File: src/rtl/hc8_bus_pkg.sv
// ---------------------------------------------------------------------------
// hc8_bus_pkg
// Shared definitions for the HC8 external-bus target: FSM state encoding,
// I/O page register offsets and the default I/O page base address.
// ---------------------------------------------------------------------------
package hc8_bus_pkg;

  // Bus-cycle handshake states.
  typedef enum logic [1:0] {
    IDLE = 2'd0,
    WAIT = 2'd1,
    ACK  = 2'd2
  } state_e;

  // Register offsets within the 4-entry I/O page.
  localparam logic [1:0] PORT_OUT = 2'd0;
  localparam logic [1:0] PORT_IN  = 2'd1;
  localparam logic [1:0] TICK     = 2'd2;
  localparam logic [1:0] STATUS   = 2'd3;

  localparam logic [15:0] IO_BASE_DEFAULT = 16'hFF00;

endpackage

File: src/rtl/hc8_sync2.sv
// ---------------------------------------------------------------------------
// hc8_sync2
// Two-flop synchroniser for asynchronous input pins.
// Ports:
//   clk     in  system clock
//   nReset  in  asynchronous active-low reset (flops clear to 0)
//   d_i     in  asynchronous input vector
//   q_o     out synchronised vector (2 clk latency)
// ---------------------------------------------------------------------------
module hc8_sync2 #(
  parameter int unsigned WIDTH = 8
) (
  input  logic             clk,
  input  logic             nReset,
  input  logic [WIDTH-1:0] d_i,
  output logic [WIDTH-1:0] q_o
);

  logic [WIDTH-1:0] meta_q;
  logic [WIDTH-1:0] sync_q;

  // NOTE: clocked state uses non-blocking assignments so every flop samples
  // the pre-edge value of its source, regardless of statement order.
  always_ff @(posedge clk or negedge nReset) begin
    if (!nReset) begin
      meta_q <= '0;
      sync_q <= '0;
    end else begin
      meta_q <= d_i;
      sync_q <= meta_q;
    end
  end

  assign q_o = sync_q;

endmodule

File: src/rtl/hc8_bus_target.sv
// ---------------------------------------------------------------------------
// hc8_bus_target
// Responder on the HC8 external memory bus: byte RAM at 0x0000, a 4-register
// I/O page at IO_BASE (PORT_OUT, PORT_IN, TICK, STATUS) and programmable
// wait states signalled on nWAIT.
// Optional build macro: HC8_TGT_TICK_EN -- when defined the free-running
// TICK counter exists; otherwise IO_BASE+2 behaves as unmapped.
// Ports:
//   clk, nReset          clock / async active-low reset
//   addr[15:0]           CPU address
//   wdata[7:0]           CPU write data (latched at request edge)
//   rdata[7:0]           registered read data
//   nRAM_RD, nRAM_WR     active-low read / write strobes
//   nWAIT                low while the access is still in progress
//   port_in[7:0]         asynchronous input pins
//   port_out[7:0]        output port register
//   access_err           sticky error flag (STATUS[0])
// ---------------------------------------------------------------------------
module hc8_bus_target
  import hc8_bus_pkg::*;
#(
  parameter int unsigned RAM_DEPTH   = 256,
  parameter int unsigned WAIT_STATES = 1,
  parameter logic [15:0] IO_BASE     = IO_BASE_DEFAULT
) (
  input  logic        clk,
  input  logic        nReset,
  input  logic [15:0] addr,
  input  logic [7:0]  wdata,
  output logic [7:0]  rdata,
  input  logic        nRAM_RD,
  input  logic        nRAM_WR,
  output logic        nWAIT,
  input  logic [7:0]  port_in,
  output logic [7:0]  port_out,
  output logic        access_err
);

  localparam int unsigned RAM_AW    = (RAM_DEPTH > 1) ? $clog2(RAM_DEPTH) : 1;
  localparam logic [3:0]  WAIT_LOAD = (WAIT_STATES == 0) ? 4'd0 : 4'(WAIT_STATES - 1);

  state_e      state_q, state_d;
  logic [3:0]  wcnt_q, wcnt_d;
  logic [15:0] addr_q;
  logic [7:0]  wdata_q;
  logic        write_q;

  logic [7:0]  rdata_q;
  logic [7:0]  port_out_q;
  logic        err_q;
  logic [7:0]  port_in_sync;
  logic [7:0]  mem [RAM_DEPTH];

  logic        req, both_low, both_high;
  logic        fire;
  logic [15:0] acc_addr;
  logic [7:0]  acc_wdata;
  logic        acc_write;

  logic [15:0]       io_off;
  logic              ram_hit, io_hit;
  logic [RAM_AW-1:0] ram_idx;
  logic [7:0]        rd_val;
  logic              mapped, port_we, ram_we, status_clr;
  logic              err_set, err_clr;

  assign req       = nRAM_RD ^ nRAM_WR;
  assign both_low  = ~nRAM_RD & ~nRAM_WR;
  assign both_high =  nRAM_RD &  nRAM_WR;

  hc8_sync2 #(.WIDTH(8)) u_sync_in (
    .clk    (clk),
    .nReset (nReset),
    .d_i    (port_in),
    .q_o    (port_in_sync)
  );

  // ---------------- FSM: state register (plus latched request) ------------
  always_ff @(posedge clk or negedge nReset) begin
    if (!nReset) begin
      state_q <= IDLE;
      wcnt_q  <= 4'd0;
      addr_q  <= 16'h0000;
      wdata_q <= 8'h00;
      write_q <= 1'b0;
    end else begin
      state_q <= state_d;
      wcnt_q  <= wcnt_d;
      if (state_q == IDLE && req) begin
        addr_q  <= addr;
        wdata_q <= wdata;
        write_q <= ~nRAM_WR;
      end
    end
  end

  // ---------------- FSM: next state ----------------------------------------
  // NOTE: every signal driven here gets a default first, so no path leaves it
  // unassigned and no latch is inferred.
  always_comb begin
    state_d = state_q;
    wcnt_d  = wcnt_q;
    case (state_q)
      IDLE: begin
        if (req) begin
          if (WAIT_STATES == 0) begin
            state_d = ACK;
          end else begin
            wcnt_d  = WAIT_LOAD;
            state_d = WAIT;
          end
        end
      end
      WAIT: begin
        if (both_high)           state_d = IDLE;  // CPU gave up: abort
        else if (wcnt_q == 4'd0) state_d = ACK;
        else                     wcnt_d  = wcnt_q - 4'd1;
      end
      ACK: begin
        // Waiting for strobe release keeps a held strobe from re-triggering.
        if (both_high) state_d = IDLE;
      end
      default: state_d = IDLE;
    endcase
  end

  // ---------------- FSM: outputs -------------------------------------------
  always_comb begin
    nWAIT = 1'b1;
    if ((state_q == WAIT) || (state_q == IDLE && req && WAIT_STATES != 0)) nWAIT = 1'b0;
    // A reset in the middle of an access must release the CPU immediately.
    if (!nReset) nWAIT = 1'b1;

    fire = ((state_q == IDLE) && req && (WAIT_STATES == 0)) ||
           ((state_q == WAIT) && !both_high && (wcnt_q == 4'd0));

    // With zero wait states the access happens on the request edge itself,
    // before the latches hold anything, so take the live bus values.
    if (state_q == IDLE) begin
      acc_addr  = addr;
      acc_wdata = wdata;
      acc_write = ~nRAM_WR;
    end else begin
      acc_addr  = addr_q;
      acc_wdata = wdata_q;
      acc_write = write_q;
    end
  end

  // ---------------- Address decode and register file -----------------------
  assign io_off  = acc_addr - IO_BASE;
  assign ram_hit = 32'(acc_addr) < RAM_DEPTH;
  assign io_hit  = (acc_addr >= IO_BASE) && (io_off < 16'd4);
  assign ram_idx = acc_addr[RAM_AW-1:0];

`ifdef HC8_TGT_TICK_EN
  logic [7:0] tick_q;
  logic       tick_clr;
`endif

  always_comb begin
    rd_val     = 8'h00;
    mapped     = 1'b1;
    port_we    = 1'b0;
    ram_we     = 1'b0;
    status_clr = 1'b0;
`ifdef HC8_TGT_TICK_EN
    tick_clr   = 1'b0;
`endif
    if (ram_hit) begin
      rd_val = mem[ram_idx];
      ram_we = acc_write;
    end else if (io_hit) begin
      case (io_off[1:0])
        PORT_OUT: begin
          rd_val  = port_out_q;
          port_we = acc_write;
        end
        PORT_IN: begin
          rd_val = port_in_sync;
          if (acc_write) mapped = 1'b0;
        end
        TICK: begin
`ifdef HC8_TGT_TICK_EN
          rd_val   = tick_q;
          tick_clr = acc_write;
`else
          mapped   = 1'b0;
`endif
        end
        STATUS: begin
          rd_val     = {7'b0, err_q};
          status_clr = acc_write & acc_wdata[0];
        end
      endcase
    end else begin
      mapped = 1'b0;
    end
  end

  assign err_set = (fire & ~mapped) | ((state_q == IDLE) & both_low);
  assign err_clr = fire & status_clr;

  always_ff @(posedge clk or negedge nReset) begin
    if (!nReset) begin
      rdata_q    <= 8'h00;
      port_out_q <= 8'h00;
      err_q      <= 1'b0;
    end else begin
      if (fire && !acc_write) rdata_q    <= mapped ? rd_val : 8'h00;
      if (fire && port_we)    port_out_q <= acc_wdata;
      if (err_set)            err_q      <= 1'b1;
      else if (err_clr)       err_q      <= 1'b0;
    end
  end

  // NOTE: the RAM array has no reset; clearing it would turn the memory into
  // a bank of flops with a reset tree. Writes are gated by nReset so an
  // access in flight when reset arrives is dropped.
  always_ff @(posedge clk) begin
    if (fire && ram_we && nReset) mem[ram_idx] <= acc_wdata;
  end

`ifdef HC8_TGT_TICK_EN
  always_ff @(posedge clk or negedge nReset) begin
    if (!nReset)              tick_q <= 8'h00;
    else if (fire && tick_clr) tick_q <= 8'h00;
    else                      tick_q <= tick_q + 8'd1;
  end
`endif

  assign rdata      = rdata_q;
  assign port_out   = port_out_q;
  assign access_err = err_q;

endmodule

File: config.mk
export PLATFORM = ihp-sg13g2
export DESIGN_NAME = hc8_bus_target
export DESIGN_NICKNAME = d
export VERILOG_FILES = /design/src/rtl/hc8_bus_pkg.sv /design/src/rtl/hc8_sync2.sv /design/src/rtl/hc8_bus_target.sv
export SDC_FILE = /design/constraint.sdc
export NUM_CORES = 2
export LEC_CHECK = 0
export ABC_AREA = 0
export BUFFER_PORTS_ARGS = -buffer_cell sg13g2_buf_2
export CAP_MARGIN = 15
export CORE_MARGIN = 24
export CORE_UTILIZATION = 55
export CTS_CLUSTER_SIZE = 4
export DETAILED_ROUTE_END_ITERATION = 12
export GPL_ROUTABILITY_DRIVEN = 0
export GPL_TIMING_DRIVEN = 0
export PLACE_DENSITY = 0.77
export SLEW_MARGIN = 20
export SYNTH_ARGS = -nofsm -noshare
export SYNTH_HDL_FRONTEND = slang
export SYNTH_HIERARCHICAL = 1
export SYNTH_SLANG_ARGS = --single-unit
File: constraint.sdc
create_clock -name clk -period 2.9 [get_ports clk]
set_input_delay 0.29 -clock clk [delete_from_list [all_inputs] [get_ports clk]]
set_output_delay 0.29 -clock clk [all_outputs]
set_load 0.05 [all_outputs]
# Word level (Yosys, flattened, before mapping)

Memory sizes are Yosys's and may differ from the RTL's.
Cells that the tools add are included.

Logic and storage cells: 88
Memories: 1
Flip-flop bits (word level): 64
Bits in writable memories: 2048

Memories:

| name | depth | width | rd ports | clocked after Yosys merged registers in | write ports | RTL line             | text |
|---|---|---|---|---|---|---|---|
| mem  | 256   | 8     | 1        | 0                                       | 1           | hc8_bus_target.sv:52 | `logic [7:0] mem [RAM_DEPTH];` |

Order comparisons: 3
Multiplexer cells: 33
Reductions and logical operators: 18
Equality and inequality tests: 10
Bitwise logic cells: 11
Add/subtract/negate cells: 2

Operator list:

| operator                 | number |
|---|---|
| $mux W8                  | 4 |
| $pmux W8 S3              | 1 |
| $mux W1                  | 17 |
| $ge A16 B16 Y1 const B   | 1 |
| $lt A16 B3 Y1 const B    | 1 |
| $lt A16 B9 Y1 const B    | 1 |
| $mux W16                 | 1 |
| $sub A16 B16 Y16 const B | 1 |
| $mux W4                  | 3 |
| $logic_and A1 B1 Y1      | 8 |
| $mux W2                  | 4 |
| $ne A2 B2 Y1 const B     | 4 |
| $pmux W4 S2              | 1 |
| $and A1 B1 Y1            | 6 |
| $eq A2 B2 Y1 const B     | 3 |
| $pmux W2 S3              | 1 |
| $eq A2 B1 Y1 const B     | 2 |
| $logic_not A2 Y1         | 2 |
| $logic_not A4 Y1         | 1 |
| $reduce_and A4 Y1        | 1 |
| $reduce_bool A2 Y1       | 2 |
| $sub A4 B1 Y4 const B    | 1 |
| $ne A3 B3 Y1 const B     | 1 |
| $not A1 Y1               | 3 |
| 6 further kinds          | 7 |

# Longest topological paths before layout

Depth after elaboration: 11
Depth in mapped cells: 16
Gate-level depth less buffers: 9

# Cells and area by module

Netlist, hierarchy kept.

Modules (own cells, without submodules):

| module         | area each (µm²) | times used | cells each | seq. area each (µm²) |
|---|---|---|---|---|
| hc8_bus_target | 177148.4        | 1          | 7374       | 102680.5 |
| hc8_sync2      | 783.8           | 1          | 16         | 783.8 |

# Least setup slack after synthesis

Ideal clock, no wire load.

Kind: register to register
Start point: reg state_q[0]
End point: reg rdata_q[0], in the netlist rdata[0]
Arrival: 1.716 ns
Data required time: 2.764 ns
Buffers on the path: 7
Stages on the path, launching flop included: 17
Clock period less this slack: 1.852 ns
Path slack: 1.048 ns
Cells stage by stage: dfrbpq_1 buf_16 or2_1 buf_8 buf_16 mux2_1 buf_8 buf_16 buf_16 buf_16 a22oi_1 a21oi_2 nor4_2 nand2b_1 nand4_1 nor4_2 a221oi_1

Word-level cells in the longest chain between the ends: 8

RTL lines:

| what                                        | RTL line              | text |
|---|---|---|
| from (decl)                                 | hc8_bus_target.sv:42  | `state_e state_q, state_d;` |
| from (signal assigned)                      | hc8_bus_target.sv:87  | `state_q <= state_d;` |
| $logic_not A2 Y1                            | hc8_bus_target.sv:139 | `if (state_q == IDLE) begin` |
| $mux W16                                    | hc8_bus_target.sv:139 |  |
| $sub A16 B16 Y16                            | hc8_bus_target.sv:151 | `assign io_off = acc_addr - IO_BASE;` |
| $lt A16 B3 Y1 (tied with other cells)       | hc8_bus_target.sv:153 | `assign io_hit = (acc_addr >= IO_BASE) && (io_off < 16'd4);` |
| $logic_and A1 B1 Y1 (tied with other cells) | hc8_bus_target.sv:153 |  |
| $mux W8 / $mux W1 (equally long branches)   | hc8_bus_target.sv:173 | `end else if (io_hit) begin` |
| $mux W8 / $mux W1 (equally long branches)   | hc8_bus_target.sv:170 | `if (ram_hit) begin` |
| $mux W8                                     | hc8_bus_target.sv:210 | `if (fire && !acc_write) rdata_q <= mapped ? rd_val : 8'h00;` |
| to (signal assigned)                        | hc8_bus_target.sv:210 |  |
| to (decl)                                   | hc8_bus_target.sv:48  | `logic [7:0] rdata_q;` |

Parallel ways exist; a longest one is shown, timed or not.
A chain may end at the register's enable or synchronous reset.

# Final worst setup path

Start point: reg state_q[0]
End point: reg rdata_q[6], in the netlist rdata[6]

The elaborated chain is that of the path after synthesis.

==> metrics.md <==
| Metric | Value |
|---|---|
| Routed Antenna Nets | `0` |
| Finished Cell Area | `approximately 240000 sq um` |
| TritonCTS clock tree | `done` |
| Placed Area | `197000 sq um` |
| Top Ports | `54` |
| CP delay by family, top | `simple AND/OR/NAND/NOR gates` |
| Cell Area, Synth | `178000 sq um` |
| Crit-path cells | `buf_8, or2_1, buf_8, mux2_1, buf_8, buf_1, buf_8, buf_4, buf_4, a22oi_1, a21oi_1, nor4_2, nand2b_2, nand3_1, nor4_2, a221oi_1` |
| Final min period | `~3.2 ns` |
| Crit path depth | `16` |
| First-pass GRT wire length | `954000 um` |
| Die H | `617 um` |
| Worst path bufs/invs | `7` |
| Crit path launch | `state_q[0]` |
| Layout fillers | `around 11000` |
| Top-count cell post-synth | `dfrbpq_1` |
| Share of post-route cells with drive strength above 1 | `approximately 18%` |
| Synth-to-Final Area Change | `35.2%` |
| Drt total wl | `~770000 um` |
| Top cell by count, worst path | `buf_8` |
| Critical Path Fanout Max | `9` |
| Buffers added on ports | `43` |
| Tot GR Track Use | `approximately 25%` |
| Crit path to | `rdata[6]` |
| Setup ws final | `-0.305 ns` |
| Primary FF master, synth | `dfrbpq_1` |
| Core ar. | `approximately 320000 sq um` |
| Hpwl dp | `around 550000 um` |
| Reg-to-Reg End | `rdata[6]` |
| Clock skew | `0.0153 ns` |
| Power Density | `approximately 530 nW/um^2` |
| Clock transition at path regs | `0.02 ns` |
| Slew HR | `68.8%` |
| Max Transition Viols Final | `0` |
| Synth warnings | `4` |
| Main combinational cell family by area after synthesis | `multiplexers` |
| Vias per cell | `around 8.0` |
| Worst EP arrival | `around 3.5 ns` |
| Starting Density | `a little under three fifths` |
| WP data required | `around 3.2 ns` |
| Slowest Stage Delay on Critical Path | `0.49 ns` |
| Initial DRT Pass Iterations | `6` |
| H-tree Lvls | `7` |
| Multi-input gate area | `just over 60000 sq um` |
| Slowest CP cell | `nor4_2` |
| 1st-iter DRT viols | `around 14000` |
| Die ar. | `380000 sq um` |
| Reg2reg start | `state_q[0]` |
| Post-synth top cells | `2112 x dfrbpq_1, 2091 x mux2_1, 1071 x a22oi_1, 527 x a21oi_1, 330 x buf_4` |
| Post-synthesis simple-gate area fraction | `3.42%` |
| Taps Inserted | `0` |
| Mux contribution to synthesized area | `between 20% and 30%` |
| CTS Sinks | `~2100` |
| CTS Buffer Depth | `4` |
| RSZ-0062 raised after global routing | `true` |
| Initial antenna violation count | `41` |
| Synth Area per Inst | `24.1 sq um` |
| Drt drc | `0` |
| Skew-Pair Late Insertion Delay | `about 0.50 ns` |
| Peak supply drop | `around 19 mV` |
| Worst Reg-to-Reg Cells | `16` |
| Yosys cell types | `36` |
| GR Overflow Total | `0` |
| CP endpoint kind | `flop` |
| Post-synthesis xor/xnor area fraction | `0.00816%` |
| Pins over their fanout limit | `23` |
| Measured slew at the worst slew-check pin | `~0.8 ns` |
| Post-synth top area share | `about three fifths` |
| Largest net degree at the start of global routing | `17` |
| Wirelength per Cell | `slightly below 70 um` |
| Via count | `88100` |
| Final hold vios | `0` |
| Internal reg-to-reg setup slack | `-0.31 ns` |
| Fraction of the mapped netlist area in compound gates | `9.46%` |
| Hold Path Class | `reg2reg` |
| Final Cycle Share | `111%` |
| Placed cell count | `10000` |
| Pleak | `roughly 7600 nW` |
| Vias in the first global route | `roughly 78000` |
| Failing checks | `fanout limit, setup timing` |
| Max Cap Violations | `0` |
| Post-synthesis sequential area ratio | `~58%` |
| CP Launch Type | `flop` |
| Fmax | `312 MHz` |
| Die Width | `617 um` |
| FF+latch area | `103000 sq um` |
| Post-synth top area cell | `dfrbpq_1` |
| Dominant cells by area after synthesis | `dfrbpq_1 58%, mux2_1 21%, a22oi_1 6.5%, buf_4 2.7%, a21oi_1 2.7%` |
| Cell row count | `~150` |
| Register bit count reported by yosys | `~2100` |
| Cts bufs inserted | `~670` |
| Nets@finish | `10900` |
| CTS root buf | `buf_16` |
| Non-filler instance count after layout | `~11000` |
| HP Start | `u_sync_in/meta_q[1]` |
| Final setup vio count | `16` |
| Outcome | `finished with violations` |
| WS Path Type | `reg2reg` |
| Mapped Cells | `7390` |
power by group:
group          internal [mW]  switching [mW]
registers               39.8           0.104
logic                   8.48            26.2
clock network           39.2            13.9
flip-flops by register name, indices dropped and copies added (netlist names):
name,cells
wdata_q,8
u_sync_in/meta_q,8
write_q,1
u_sync_in/q_o,8
addr_q,16
access_err,1
mem,2048
port_out,8
rdata,8
state_q,2
wcnt_q,4
kinds of logic after synthesis:
| family | count (synthesis) |
|---|---|
| compound gates | 1635 |
| xor+xnor | 1 |
| buf+inv | 933 |
| flops | 2112 |
| mux | 2091 |
| other cells | 1 |
| simple gates | 617 |
worst min-delay path by stage:
stage / end / slack, ns / depth (start not counted)
final: u_sync_in/q_o[1] / 0.19 / 0
after global routing: u_sync_in/meta_q[3] / 0.12 / 2
after CTS: u_sync_in/meta_q[2] / 0.12 / 2
after detailed placement: u_sync_in/q_o[1] / 0.18 / 0
after global placement: u_sync_in/q_o[0] / 0.18 / 0
after floorplan: u_sync_in/q_o[0] / 0.18 / 0
through the flow:
stage	utilization, %	setup TNS (ns)	power, mW	worst slack [ns]	hold WS (ns)
final	75.1	-1.76	128	-0.305	0.188
after global routing	75.0	-2.11	127	-0.273	0.123
after CTS	74.4	-1.25	123	-0.232	0.120
after detailed placement	61.5	-2369.78	68.1	-2.29	0.184
after global placement	60.3	-2.10	63.8	-0.586	0.184
after floorplan	-	0	49.0	1.05	0.184
layout by cell type, fill, tap and decap left out, types with 7 or more instances in the layout:
cell	count
dfrbpq_1	2110
mux2_1	2090
tiehi	2048
a22oi_1	1071
buf_16	894
buf_1	562
a21oi_1	470
buf_4	436
buf_8	290
nor2_1	279
buf_2	205
antennanp	98
or4_1	70
a21oi_2	63
nor4_2	57
nand2_1	47
dlygate4sd3_1	34
nor2_2	30
o21ai_1	19
nand2b_1	19
nor4_1	17
nor2b_1	16
and2_1	15
nand3_1	14
inv_1	11
nand4_1	8
or2_1	7
nor3_1	7
nand2b_2	7
a221oi_1	7
layer usage:
layer | vias up | part of all wire [%] | global-route usage, % | wire, um
Metal4 | 2251 | 19 | 11.9 | 148000
Metal5 | - | 5.6 | 3.14 | 43100
Metal2 | 42000 | 34 | 47.0 | 262000
Metal3 | 9764 | 41 | 38.8 | 313000
Metal1 | 34100 | - | - | -
area by class of cell:
cell class / instances / area share (%)
tie cells: 2048 / 6.18
plain buffers: 916 / 5.94
diodes: 98 / 0.222
multi-input cells: 4344 / 25.6
inverters: 11 / 0.0249
clock buffers: 785 / 14.8
flip-flops and latches: 2112 / 43.0
repair buffers: 720 / 4.29
repair_timing:
item / CTS / global route
gates resized for setup: 773 / 173
hold endpoints to repair: 34 / 0
setup buffers: 60 / 52
setup endpoints to repair: 2065 / 504
hold buffers: 34 / 0
cloned: 0 / 0
pin swaps: 113 / 122
Note: power is estimated with default switching activity, not from simulation.
